`config.mk`:
```
export PLATFORM = asap7
export DESIGN_NAME = wb_stage
export DESIGN_NICKNAME = d
export VERILOG_FILES = /design/src/rtl/wb_stage.sv
export SDC_FILE = /design/constraint.sdc
export NUM_CORES = 1
export LEC_CHECK = 0
export BUFFER_PORTS_ARGS = -buffer_cell BUFx2_ASAP7_75t_R
export CORE_MARGIN = 1.5
export CORE_UTILIZATION = 50
export CORNER = WC
export CTS_CLUSTER_SIZE = 16
export DETAILED_ROUTE_END_ITERATION = 10
export PLACE_DENSITY = 0.87
export SKIP_LAST_GASP = 1
export SLEW_MARGIN = 10
export SYNTH_ARGS = -nofsm -noshare
export SYNTH_HDL_FRONTEND = slang
export SYNTH_SLANG_ARGS = --single-unit
```
`constraint.sdc`:
```
# times in ps, capacitances in fF
create_clock -name clk -period 570 [get_ports clk]
set_input_delay 28.5 -clock clk [delete_from_list [all_inputs] [get_ports clk]]
set_output_delay 28.5 -clock clk [all_outputs]
set_load 0.5 [all_outputs]
```
`src/rtl/wb_stage.sv`:
```
// Registered RV32I writeback stage: source select, load extension, load-wait stall.
// Optional load-data timeout is compiled in with `define WB_TIMEOUT_EN.
module wb_stage #(
    parameter int XLEN    = 32,
    parameter int RADDR_W = 5,
    parameter int TIMEOUT = 16
) (
    input  logic               clk,
    input  logic               rst,
    input  logic               in_valid,
    output logic               in_ready,
    input  logic [1:0]         wb_sel,
    input  logic [XLEN-1:0]    alu_res,
    input  logic [XLEN-1:0]    pc,
    input  logic [XLEN-1:0]    imm,
    input  logic [RADDR_W-1:0] rd,
    input  logic               reg_we,
    input  logic [2:0]         ld_funct3,
    input  logic [1:0]         ld_addr_lo,
    input  logic               mem_rvalid,
    input  logic [XLEN-1:0]    mem_rdata,
    output logic               rf_we,
    output logic [RADDR_W-1:0] rf_waddr,
    output logic [XLEN-1:0]    rf_wdata,
    output logic               stall,
    output logic               ld_err
);

    typedef enum logic [0:0] {IDLE, WAIT_MEM} state_t;

    state_t             state_reg;
    logic [RADDR_W-1:0] rd_reg;
    logic               reg_we_reg;
    logic [2:0]         funct3_reg;
    logic [1:0]         addr_lo_reg;

`ifdef WB_TIMEOUT_EN
    localparam int CNT_W = $clog2(TIMEOUT + 1);
    logic [CNT_W-1:0] cnt_reg;
`endif

    logic [2:0]         f3_sel;
    logic [1:0]         lo_sel;
    logic signed [7:0]  byte_lane;
    logic signed [15:0] half_lane;
    logic signed [31:0] word_lane;
    logic [XLEN-1:0]    ld_data;
    logic [XLEN-1:0]    wb_data;

    assign in_ready = (state_reg == IDLE);
    assign stall    = (state_reg == WAIT_MEM);

    // While waiting, the load is decoded from the fields captured at request time.
    always_comb begin
        f3_sel    = (state_reg == WAIT_MEM) ? funct3_reg  : ld_funct3;
        lo_sel    = (state_reg == WAIT_MEM) ? addr_lo_reg : ld_addr_lo;
        byte_lane = mem_rdata[{lo_sel, 3'b000} +: 8];
        half_lane = mem_rdata[{lo_sel[1], 4'b0000} +: 16];
        word_lane = mem_rdata[31:0];
        case (f3_sel)
            3'b000:  ld_data = XLEN'(byte_lane);
            3'b001:  ld_data = XLEN'(half_lane);
            3'b100:  ld_data = XLEN'($unsigned(byte_lane));
            3'b101:  ld_data = XLEN'($unsigned(half_lane));
            default: ld_data = XLEN'(word_lane);
        endcase
        case (wb_sel)
            2'b01:   wb_data = alu_res;
            2'b10:   wb_data = pc + XLEN'(4);
            2'b11:   wb_data = imm;
            default: wb_data = ld_data;
        endcase
    end

    always_ff @(posedge clk or posedge rst) begin
        if (rst) begin
            state_reg   <= IDLE;
            rd_reg      <= '0;
            reg_we_reg  <= 1'b0;
            funct3_reg  <= '0;
            addr_lo_reg <= '0;
            rf_we       <= 1'b0;
            rf_waddr    <= '0;
            rf_wdata    <= '0;
            ld_err      <= 1'b0;
`ifdef WB_TIMEOUT_EN
            cnt_reg     <= '0;
`endif
        end else begin
            rf_we  <= 1'b0;
            ld_err <= 1'b0;
            case (state_reg)
                IDLE: begin
                    if (in_valid) begin
                        if (wb_sel != 2'b00 || mem_rvalid) begin
                            rf_we    <= reg_we && (rd != '0);
                            rf_waddr <= rd;
                            rf_wdata <= wb_data;
                        end else begin
                            rd_reg      <= rd;
                            reg_we_reg  <= reg_we;
                            funct3_reg  <= ld_funct3;
                            addr_lo_reg <= ld_addr_lo;
                            state_reg   <= WAIT_MEM;
`ifdef WB_TIMEOUT_EN
                            cnt_reg     <= '0;
`endif
                        end
                    end
                end
                WAIT_MEM: begin
                    // Data arriving on the final timeout cycle still completes the load.
                    if (mem_rvalid) begin
                        rf_we     <= reg_we_reg && (rd_reg != '0);
                        rf_waddr  <= rd_reg;
                        rf_wdata  <= ld_data;
                        state_reg <= IDLE;
`ifdef WB_TIMEOUT_EN
                        cnt_reg   <= '0;
                    end else if (cnt_reg == CNT_W'(TIMEOUT - 1)) begin
                        ld_err    <= 1'b1;
                        state_reg <= IDLE;
                        cnt_reg   <= '0;
                    end else begin
                        cnt_reg   <= cnt_reg + 1'b1;
`endif
                    end
                end
                default: state_reg <= IDLE;
            endcase
        end
    end

endmodule

```
; ---- Yosys cells after proc, flatten, opt, wreduce, memory -nomap -nowiden
; Index checks and enable logic that the tools add are counted.
[totals]
regBits = 50
latchBits = 0
ram_bits = 0
romBits = 0
in_bits = 145
output_inout_bits = 41
word_cells = 51
n_memories = 0
[op_classes]
add_sub_neg = 1
multipliers = 0
n_div = 0
n_lt_le_gt_ge = 0
eq_ne = 9
n_shift = 2
muxes = 20
bitwise_logic = 2
n_reduce_logical = 9
[op_table]
columns = operator, n
row1 = $pmux W32 S4, 1
row2 = $mux W32, 3
row3 = $pmux W32 S3, 1
row4 = $pmux W32 S2, 1
row5 = $add A32 B3 Y32 const B, 1
row6 = $shiftx A32 B6 Y16, 1
row7 = $shiftx A32 B6 Y8, 1
row8 = $mux W5, 3
row9 = $pmux W5 S2, 1
row10 = $reduce_bool A5 Y1, 2
row11 = $eq A3 B3 Y1 const B, 2
row12 = $mux W1, 6
row13 = $reduce_and A3 Y1, 2
row14 = $eq A2 B2 Y1 const B, 2
row15 = $ne A2 B2 Y1 const B, 2
row16 = $pmux W1 S2, 2
row17 = $eq A3 B1 Y1 const B, 1
row18 = $logic_not A3 Y1, 1
row19 = $mux W3, 1
row20 = $eq A2 B1 Y1 const B, 1
row21 = $logic_and A1 B1 Y1, 2
row22 = $mux W2, 1
row23 = $ne A2 B1 Y1 const B, 1
row24 = $not A1 Y1, 2
row25 = 2 further kinds, 2

; ---- Longest topological paths before layout
; Gate-level depths: netlist of the first run.
[logic_depth]
depth_word = 7
ltp_mapped = 9
ltp_nobuf = 7

; ---- Least setup slack after synthesis of the first run
; OpenSTA, ideal clock, no wires.
[synth_path]
kind = reg2reg
start = reg state_reg (netlist: stall)
end = reg rf_wdata[3]
setup_time_ps = 35.6
arrival_ps = 436.9
required_time_ps = 534.4
path_slack_ps = 97.4
stages_incl_launch_ff = 9
n_path_buf = 5
synth_period_minus_slack_ps = 472.6
cell_sequence = DFFASRHQNx1 BUFx6f BUFx6f OA21x2 BUFx2 OAI22x1 BUFx6f BUFx2 AO22x1
[synth_between]
elab_chain_cells = 7
elab_cells_between_ends = 19
classes_between = eq/ne (6) / shift (2) / mux (8) / bitwise (1) / reduce/logical (2)
[synth_rtl]
columns = item, line
row1 = from (decl), 31  ; state_t state_reg;
row2 = from (signal assigned), 77  ; state_reg <= IDLE;
row3 = from (signal assigned), 104  ; state_reg <= WAIT_MEM;
row4 = from (signal assigned), 117  ; state_reg <= IDLE;
row5 = $mux W2 or $mux W3 (tied branches), "56, 55"
row6 = "$shiftx A32 B6 Y16, or another cell as far along", 58  ; half_lane = mem_rdata[{lo_sel[1], 4'b0000} +: 16];
row7 = $pmux W32 S4, 60  ; case (f3_sel)
row8 = $pmux W32 S3, 67  ; case (wb_sel)
row9 = $mux W32, 95  ; if (wb_sel != 2'b00 || mem_rvalid) begin
row10 = $mux W32, 94  ; if (in_valid) begin
row11 = $pmux W32 S2, 92  ; case (state_reg)
row12 = to (signal assigned), 98  ; rf_wdata <= wb_data;
row13 = to (signal assigned), 116  ; rf_wdata <= ld_data;
row14 = to (decl), 24  ; output logic [XLEN-1:0] rf_wdata,
; Several ways; a longest one is shown, not always the timed one. The select of a mux whose other input is x is not followed.
; A chain may end at the register's enable or synchronous reset.

; ---- Worst setup path after layout of the first run
[layout_path]
start = reg state_reg (netlist: stall)
end = reg rf_wdata[0]
; Same word-level chain as after synthesis.

==> results.ini, run 1 <==
[critical_path]
critical_path.startpoint_type=register
crit_arrival_ps=597
path_cells=BUFx2, NOR2x1, AO32x1, NOR2x1, AO32x1, AO221x1, AOI22x1, BUFx2
criticalPathCategory=reg -> reg
crit_end_category=register
timing.critical_path.slowest_cell_delay_ps=121
cp_top_family=compound AO/OA/AOI/OAI gates
crit_fanout=11
cp.buffers_inverters=2
worst-endpoint-required_ps=629
worst_path_max_delay_cell=DFFASRHQNx1_ASAP7_75t_R

[route]
wl_m2_um=618
m3_wirelength_um=938
dr.pass1.iters=4
drt-vias-per-instance=7.49
routed-wl-m4_um=326
vias=6493
drt.antenna.violating_nets=0
detail_route.iter0.violations=175
routed_wire_length_per_instance_um=2.34
drc=0
finalWirelength_mm=2.03

[final_layout]
n_antenna_cell=0
p_r_area_growth_vs_syn_pct=29.6
number_of_flip_flops_under_the_largest_register_name=32
layout.cells.non_filler=867
finalCoreUtilization_pct=66.4
layout.filler_cells=678
fraction_of_final_layout_cells_sized_beyond_drive_strength_1_pct=46.9
num-nets-final=927

[sta]
slew_headroom_pct=18.6
worst_pin_slew_ps=261
post-route-period-util_pct=94.3
final-setup-viol-count=0
grt_setup_unrepaired=false
fin_crit_ps=537
setup-tns-final_ps=0
fin_worst_skew_ps=7.41
drv_slew=0
maxClockFrequency_mhz=1860
timing_hold_violations_final=0

[clock_network]
cts_htree_levels=2
tritoncts.num_buffers=5
clk_pin_slew_worst_paths_ps=43
clock_sinks=50
clk-insertion-delay-late_ps=86
cts_root_buffer=BUFx4_ASAP7_75t_R
cts-root-to-sink-buffers=2
tritoncts_clock_tree=built

[die]
die_footprint_sq_um=212
dieHeight_um=14.6
die_outline_width_um=14.6
core.rowCount=42
design.portCount=186
initial_utilization_pct=51.2
core_area_sq_um=130

[pwr]
pint_mw=0.173
static-leakage-power_nw=806
clock_power_share_pct=15.2
power.sequential.fraction_pct=39.4
power.switching_fraction_pct=35.6
reported_net_switching_power_mw=0.0963
vdd_ir_drop_max_mv=1.65
power.density_cell_area_mw_per_mm2=3120
comb_power_share_pct=45.4

[synth]
syn_avg_cell_area_sq_um=0.127
mappedNetlistArea_sq_um=66.8
yosys_warnings=1
synth.ff_latch_count=50
synthArstFlopShare_pct=100
synthesis.instances=525
netlist-cell-type-count=43
synth_ff_type=DFFASRHQNx1_ASAP7_75t_R
synth_seq_area_share_pct=28.4

[placement]
finalWeightedCongestion=0.659
portBuffers=184
placed_cells_incl_taps=820
detailed_place_hpwl_mm=1.68

[grt]
pin_count_of_the_biggest_net_entering_global_routing=39
grt_pass1_vias=5937
grt_first_pass_wirelength_mm=3.05
grt_usage_pct=11.2
gr-total-overflow=0

[status]
run_status=complete, no violations

[job]
max_cap_violations=0

[worst_hold_path]
hold_path_class=in -> reg

metrics by stage:
step           power (mW)  instance area (sq um)  setup WS, ps  hold WS, ps
3_5_place_dp        0.226                   83.0          27.0         59.9
3_3_place_gp        0.224                   83.0          46.5         59.6
6_report            0.270                   86.6          32.5         4.45
5_1_grt             0.279                   86.6          15.8         1.71
4_1_cts             0.269                   86.1          20.2        0.219
2_1_floorplan       0.185                   69.0          97.4         21.0
layer usage:
layer  GRT usage, %  up-vias  share of wire (%)
M6                0        0                  0
M1                -     2366                  -
M5             4.81        0                7.1
M2             23.4     3347                 31
M3             21.8      645                 46
M7                0        -                  0
M4             5.05      135                 16
worst paths after layout:
kind / startpoint / end / slack (ps) / cells past startpoint
max: stall / rf_wdata[0] / 33 / 8
min: ld_addr_lo[0] / addr_lo_reg[0] / 4 / 3
max reg2reg: stall / rf_wdata[0] / 33 / 8
min reg2reg: rf_wdata[30] / rf_wdata[30] / 83 / 1
max in group asynchronous: rst / rf_wdata[10] / 384 / 4
min in group asynchronous: rst / rf_waddr[4] / 24 / 3
kinds of logic after synthesis:
logic type | share of synthesized area (%)
compound gates | 36.0
xor+xnor | 5.58
buf+inv | 8.84
flops | 28.4
other cells | 0.131
simple gates | 21.1
layout by cell type (no fill, tap or decap), types with 6 or more instances in the layout:
| master | n |
|---|---|
| INVx1_ASAP7_75t_R | 61 |
| AOI21x1_ASAP7_75t_R | 6 |
| TIEHIx1_ASAP7_75t_R | 50 |
| AOI221x1_ASAP7_75t_R | 12 |
| OAI21x1_ASAP7_75t_R | 19 |
| AO221x1_ASAP7_75t_R | 20 |
| XNOR2x2_ASAP7_75t_R | 12 |
| OA21x2_ASAP7_75t_R | 36 |
| BUFx2_ASAP7_75t_R | 238 |
| AND2x2_ASAP7_75t_R | 18 |
| AO32x1_ASAP7_75t_R | 9 |
| NAND2x1_ASAP7_75t_R | 54 |
| AO21x1_ASAP7_75t_R | 50 |
| AND4x1_ASAP7_75t_R | 10 |
| XOR2x2_ASAP7_75t_R | 8 |
| OA211x2_ASAP7_75t_R | 27 |
| AO22x1_ASAP7_75t_R | 6 |
| AND3x1_ASAP7_75t_R | 23 |
| DFFASRHQNx1_ASAP7_75t_R | 50 |
| AOI22x1_ASAP7_75t_R | 10 |
| OR3x1_ASAP7_75t_R | 12 |
power groups by stage:
stage / Sequential (mW) / Clock, mW / Combinational [mW]
floorplan: 0.106 / 0 / 0.0790
global placement: 0.108 / 0 / 0.116
detailed placement: 0.108 / 0 / 0.118
CTS: 0.106 / 0.0414 / 0.121
global route: 0.107 / 0.0436 / 0.129
finish: 0.107 / 0.0410 / 0.123
final cells by class:
cell class                      count  area [sq um]  share of cell area (%)
Multi-Input combinational cell    372          41.9                    48.4
Clock inverter                      2         0.160                   0.185
Clock buffer                        6         0.583                   0.673
Tap cell                           84          2.45                    2.83
Tie cell                           51          2.23                    2.58
Sequential cell                    50          19.0                    21.9
Timing Repair Buffer              239          17.5                    20.2
Inverter                           63          2.81                    3.25
Yosys cell counts, drive strengths merged (14+ instances only):
library cell	number	share of area (%)
AO21	50	6.5
OAI21	19	3.3
BUF	38	4.6
INV	63	4.2
AND2	18	2.4
AND3	24	3.1
OA21	36	5.5
DFFASRHQN	50	28
NAND2	56	7.5
OA211	27	4.7
AO221	20	4.4
XNOR2	14	3.4
AND4	14	2.2
worst reg2reg max path: cells and delay by family (launching register included):
| family | cells | stage delay [ps] |
|---|---|---|
| buffers and inverters | 2 | 100 |
| AOI/OAI and AO/OA | 4 | 210 |
| and+or+nand+nor | 2 | 80 |
| DFF | 1 | 121 |
what timing repair did:
| item | CTS | global route |
|---|---|---|
| setup buffers | 0 | 0 |
| hold buffers | 32 | 7 |
| gates resized for setup | 0 | 1 |
| endpoints found under the hold margin | 27 | 8 |
| setup endpoints to repair | 0 | 1 |
No activity file was read; power rests on OpenSTA's default activity.
==> run 2, diff against run 1 <==
--- a/config.mk
+++ b/config.mk
@@ -11,7 +11,7 @@
 export CORNER = WC
 export CTS_CLUSTER_SIZE = 16
 export DETAILED_ROUTE_END_ITERATION = 10
-export PLACE_DENSITY = 0.87
+export PLACE_DENSITY = 0.8
 export SKIP_LAST_GASP = 1
 export SLEW_MARGIN = 10
 export SYNTH_ARGS = -nofsm -noshare
==> run 2 against run 1 <==
  * Setup slack worse by 4.4 ps
  * Non-clock buffer count down 5
  * Maximum frequency down 0.81%
  * Utilization down 0.12 points
  * Global-route usage down 0.29 points
  * Clock-buffer cell count unchanged
  * Clock skew down 0.51 ps
  * Sequential power about the same
  * Critical endpoint is now rf_wdata[11]
  * Largest cell class unchanged
==> results.ini, run 2 (synthesized netlist as in run 1, its figures left out) <==
[sta]
timing_hold_violations_final=0  ; unchanged
final-setup-viol-count=0  ; unchanged
post-route-period-util_pct=95.1  ; +0.77 points
maxClockFrequency_mhz=1850  ; -0.81%
postLayoutSetupSlackWorst_ps=28.2  ; -4.38 ps
drv_slew=0  ; unchanged
fin_worst_skew_ps=6.90  ; -0.509 ps
setup-tns-final_ps=0  ; unchanged
slew_headroom_pct=16.8  ; -1.8 points
grt_setup_unrepaired=false
worst_pin_slew_ps=266  ; +5.63 ps
fin_crit_ps=542  ; +4.38 ps

[clock_network]
cts-root-to-sink-buffers=2  ; unchanged
cts_htree_levels=2  ; unchanged
clk-insertion-delay-late_ps=87  ; about the same
clk_pin_slew_worst_paths_ps=43  ; about the same
clock_sinks=50  ; unchanged
tritoncts.num_buffers=5  ; unchanged
post-cts-setup-buffer-count=0  ; unchanged
cts_root_buffer=BUFx4_ASAP7_75t_R
tritoncts_clock_tree=built

[critical_path]
timing.critical_path.slowest_cell_delay_ps=117  ; -4 ps
cp.buffers_inverters=1  ; -1
worst-endpoint-required_ps=652  ; +22 ps
criticalPathCategory=reg -> reg
crit_arrival_ps=624  ; +27 ps
worst_path_max_delay_cell=DFFASRHQNx1_ASAP7_75t_R
crit_fanout=17  ; +6
cp_top_family=simple AND/OR/NAND/NOR gates
crit_end_category=register
path_cells=BUFx2, NAND2x1, NAND2x2, AO21x1, AO32x1, OR4x1, OA211x2
critical_path.startpoint_type=register

[route]
drt-vias-per-instance=7.42  ; -0.95%
routed_wire_length_per_instance_um=2.31  ; -1.1%
drc=0  ; unchanged
finalWirelength_mm=1.99  ; -1.6%
drt.antenna.violating_nets=0  ; unchanged
vias=6394  ; -1.5%
detail_route.iter0.violations=193  ; +10%
dr.pass1.iters=4  ; unchanged

[placement]
post-place-ws_ps=14.0  ; -13.0 ps
portBuffers=184  ; unchanged
finalWeightedCongestion=0.649  ; -1.6%
detailed_place_hpwl_mm=1.63  ; -2.8%

[final_layout]
number_of_flip_flops_under_the_largest_register_name=32  ; unchanged
n_antenna_cell=0  ; unchanged
p_r_area_growth_vs_syn_pct=29.3
num-nets-final=922  ; -0.54%
fraction_of_final_layout_cells_sized_beyond_drive_strength_1_pct=46.5  ; -0.34 points
layout.cells.most_common_list=BUFx2_ASAP7_75t_R (232), INVx1_ASAP7_75t_R (61), NAND2x1_ASAP7_75t_R (54)
layout.cells.most_common=BUFx2_ASAP7_75t_R

[die]
dieHeight_um=14.6  ; unchanged
design.portCount=186  ; unchanged
core_area_sq_um=130  ; unchanged
die_outline_width_um=14.6  ; unchanged
die_footprint_sq_um=212  ; unchanged
initial_utilization_pct=51.2  ; unchanged
core.rowCount=42  ; unchanged

[worst_hold_path]
hold_path_class=in -> reg

[pwr]
power.density_cell_area_mw_per_mm2=3180  ; +1.8%
static-leakage-power_nw=806  ; about the same
vdd_ir_drop_max_mv=1.62  ; -2.3%
total_power_mw=0.275  ; +1.7%

[job]
max_cap_violations=0  ; unchanged

[grt]
grt_usage_pct=10.9  ; -0.29 points
grt_pass1_vias=5811  ; -2.1%
pin_count_of_the_biggest_net_entering_global_routing=39  ; unchanged
grt_first_pass_wirelength_mm=2.97  ; -2.6%
gr-total-overflow=0  ; unchanged

[status]
run_status=complete, no violations

==> run 2: through the flow <==
step                      instance area (sq um)  utilization [%]  hold slack [ps]  std cells
after floorplan                            69.0                -             21.0        574
after global placement                     82.8             63.5             57.7        817
after detailed placement                   82.8             63.5             59.5        817
after CTS                                  86.2             66.1            0.272        859
after global routing                       86.4             66.3            0.190        862
final                                      86.4             66.3             1.00        862
==> run 2: repair_timing <==
| item | 4_1_cts | 5_1_grt |
|---|---|---|
| hold buffers | 34 | 3 |
| endpoints found under the setup margin | 0 | 11 |
| gates resized for setup | 0 | 1 |
| hold endpoints to repair | 30 | 3 |
==> run 2: worst paths after layout <==
check                                    from        endpoint  slack [ps]  cells after the start
max in group asynchronous                 rst    rf_wdata[16]         370                      4
worst min register to register   rf_wdata[30]    rf_wdata[30]          83                      1
worst min-delay path            ld_addr_lo[1]  addr_lo_reg[1]           1                      3
worst max-delay path                    stall    rf_wdata[11]          28                      7
worst max register to register          stall    rf_wdata[11]          28                      7
min in group asynchronous                 rst     rf_waddr[4]          22                      3
==> run 2: final cells by class <==
type,count,area (sq um)
timing repair buffer,234,17.2
fill,722,44.0
sequential,50,19.0
inverter,63,2.81
clock inverter,2,0.204
clock buffer,6,0.685
tie,51,2.23
multi-input combinational,372,41.9
tap,84,2.45
==> run 2: worst reg2reg max path, stage by stage (launching register included) <==
cell	delay (ps)
DFFASRHQNx1_ASAP7_75t_R	117
BUFx2_ASAP7_75t_R	77
NAND2x1_ASAP7_75t_R	72
NAND2x2_ASAP7_75t_R	46
AO21x1_ASAP7_75t_R	61
AO32x1_ASAP7_75t_R	54
OR4x1_ASAP7_75t_R	57
OA211x2_ASAP7_75t_R	54
==> run 2: routing by layer <==
| metal | wire length (um) | vias up | track usage (%) |
|---|---|---|---|
| M5 | 153 | 2 | 4.99 |
| M4 | 315 | 123 | 4.26 |
| M2 | 649 | 3319 | 24.3 |
| M1 | - | 2356 | - |
| M3 | 874 | 594 | 20.2 |
| M7 | 0 | - | 0 |
| M6 | 0 | 0 | 0 |
==> run 2: power by group <==
part | internal [mW] | switching [mW]
sequential | 0.0937 | 0.0124
combinational | 0.0638 | 0.0571
clock | 0.0190 | 0.0279
total | 0.177 | 0.0974
==> run 3, diff against run 2 <==
--- a/config.mk
+++ b/config.mk
@@ -11,6 +11,7 @@
 export CORNER = WC
 export CTS_CLUSTER_SIZE = 16
 export DETAILED_ROUTE_END_ITERATION = 10
+export MAX_ROUTING_LAYER = M5
 export PLACE_DENSITY = 0.8
 export SKIP_LAST_GASP = 1
 export SLEW_MARGIN = 10
==> run 3 against run 2 <==
  * Final cell count is 0.81% higher
  * Setup slack worse by 8.3 ps
  * Worst hold slack better by 0.52 ps
  * Maximum frequency is 1.5% lower
  * Cell area is 0.73% higher
  * Critical path depth is 1 higher
  * Flip-flop and latch count stayed put
  * Sequential share of layout area is 0.16 points lower
==> results.ini, run 3 (synthesized netlist as in run 1, its figures left out) <==
[placement]
portBuffers=184  ; unchanged
finalWeightedCongestion=0.731  ; +13%
detailed_place_hpwl_mm=1.63  ; -0.32%

[pwr]
power.sequential.fraction_pct=38.9  ; +0.2 points
pint_mw=0.173  ; -1.8%
static-leakage-power_nw=811  ; +0.55%
clock_power_share_pct=16.1  ; -1.0 points
total_power_mw=0.273  ; -0.80%
comb_power_share_pct=45.0  ; +0.7 points
reported_net_switching_power_mw=0.0984  ; +0.98%
power.switching_fraction_pct=36.1  ; +0.64 points
vdd_ir_drop_max_mv=1.58  ; -2.1%
power.density_cell_area_mw_per_mm2=3130  ; -1.5%

[clock_network]
cts_htree_levels=2  ; unchanged
cts_root_buffer=BUFx4_ASAP7_75t_R
clk-insertion-delay-late_ps=87  ; about the same
tritoncts.num_buffers=5  ; unchanged
cts-root-to-sink-buffers=2  ; unchanged
tritoncts_clock_tree=built
clk_pin_slew_worst_paths_ps=45  ; +2 ps
clock_sinks=50  ; unchanged

[final_layout]
n_antenna_cell=0  ; unchanged
fraction_of_final_layout_cells_sized_beyond_drive_strength_1_pct=47.0  ; +0.48 points
layout.cells.most_common_list=BUFx2_ASAP7_75t_R (239), INVx1_ASAP7_75t_R (61), NAND2x1_ASAP7_75t_R (54)
num-nets-final=929  ; +0.76%
number_of_flip_flops_under_the_largest_register_name=32  ; unchanged
layout.cells.most_common=BUFx2_ASAP7_75t_R
p_r_area_growth_vs_syn_pct=30.3

[grt]
grt_pass1_vias=5810  ; -0.017%
grt_first_pass_wirelength_mm=3.01  ; +1.4%
gr-total-overflow=0  ; unchanged
pin_count_of_the_biggest_net_entering_global_routing=39  ; unchanged
grt_usage_pct=14.4  ; +3.5 points

[sta]
setup-tns-final_ps=0  ; unchanged
maxClockFrequency_mhz=1820  ; -1.5%
worst_pin_slew_ps=256  ; -10.1 ps
drv_slew=0  ; unchanged
fin_worst_skew_ps=6.68  ; -0.216 ps
slew_headroom_pct=20.0  ; +3.2 points
final-setup-viol-count=0  ; unchanged
timing_hold_violations_final=0  ; unchanged
post-route-period-util_pct=96.5  ; +1.4 points
grt_setup_unrepaired=false
fin_crit_ps=550  ; +8.26 ps

[die]
design.portCount=186  ; unchanged
die_outline_width_um=14.6  ; unchanged
core.rowCount=42  ; unchanged
die_footprint_sq_um=212  ; unchanged
core_area_sq_um=130  ; unchanged
dieHeight_um=14.6  ; unchanged
initial_utilization_pct=51.2  ; unchanged

[route]
drt.antenna.violating_nets=0  ; unchanged
detail_route.iter0.violations=156  ; -19%
vias=6325  ; -1.1%
drc=0  ; unchanged
m3_wirelength_um=870  ; -0.46%
wl_m2_um=663  ; +2.2%
dr.pass1.iters=4  ; unchanged
finalWirelength_mm=1.98  ; -0.80%
drt-vias-per-instance=7.28  ; -1.9%
routed-wl-m4_um=301  ; -4.4%
routed_wire_length_per_instance_um=2.28  ; -1.6%

[critical_path]
path_cells=BUFx2, NOR2x1, AO32x1, NOR2x1, AO32x1, AO221x1, AOI22x1, BUFx2
worst-endpoint-required_ps=630  ; -22 ps
crit_arrival_ps=610  ; -14 ps
ff2ff_setup_slack_ps=20  ; -8 ps
cp.buffers_inverters=2  ; +1
worst_path_max_delay_cell=DFFASRHQNx1_ASAP7_75t_R
timing.critical_path.slowest_cell_delay_ps=116  ; about the same
crit_end_category=register
criticalPathCategory=reg -> reg
critical_path.startpoint_type=register
cp_top_family=compound AO/OA/AOI/OAI gates
crit_fanout=17  ; unchanged

[status]
run_status=complete, no violations

[job]
max_cap_violations=0  ; unchanged

[worst_hold_path]
hold_path_class=in -> reg

## run 3: changes by cell type in the layout (fill, tap and decap cells not counted), sizes merged
cell / before / now
CKINVDC: 0 / 1
BUF: 240 / 246
## run 3: metrics by stage
step           utilization [%]  cells  setup WS [ps]  area, sq um  hold WS (ps)
4_1_cts                   66.7    869           4.69         87.1         0.494
3_5_place_dp              63.5    817           10.8         82.8          59.2
2_1_floorplan                -    574           97.4         69.0          21.0
3_3_place_gp              63.5    817           31.0         82.8          57.7
6_report                  66.8    869           19.9         87.1          1.52
5_1_grt                   66.8    869           4.71         87.1         0.229
## run 3: power groups by stage
stage                     Sequential (mW)  Clock [mW]  Combinational, mW
after floorplan                     0.106           0             0.0790
after global placement              0.108           0              0.116
after detailed placement            0.108           0              0.118
after CTS                           0.106      0.0443              0.122
after global routing                0.107      0.0466              0.129
final                               0.106      0.0440              0.123
## run 3: layout make-up
type                            instances  area [sq um]
Tie cell                               51          2.23
Sequential cell                        50          19.0
Tap cell                               84          2.45
Clock inverter                          3         0.496
Fill cell                             702          43.4
Timing Repair Buffer                  241          17.7
Inverter                               63          2.81
Multi-Input combinational cell        372          41.9
Clock buffer                            5         0.510
## run 3: tightest hold or removal path, stage by stage
cell,delay [ps]
BUFx2_ASAP7_75t_R,24
OAI21x1_ASAP7_75t_R,15
OA211x2_ASAP7_75t_R,33
AOI221x1_ASAP7_75t_R,16
## run 3: metal layers
metal	part of all wire [%]	track usage [%]
M7	0	-
M6	0	-
M5	7.2	4.93
M4	15	4.36
M3	44	20.5
M2	34	24.7
## run 3: path summary, 6_finish.rpt
kind | start | to | cells past startpoint
worst min register to register | rf_wdata[5] | rf_wdata[5] | 1
max in group asynchronous | rst | rd_reg[0] | 4
worst min-delay path | alu_res[24] | rf_wdata[24] | 4
worst max-delay path | stall | rf_wdata[0] | 8
worst max register to register | stall | rf_wdata[0] | 8
min in group asynchronous | rst | rf_waddr[1] | 3
## run 3: what timing repair did
action / in CTS / in global routing
hold buffers: 44 / 0
hold endpoints to repair: 37 / 0
setup endpoints to repair: 0 / 12
setup buffers: 0 / 0
gates resized for setup: 0 / 1
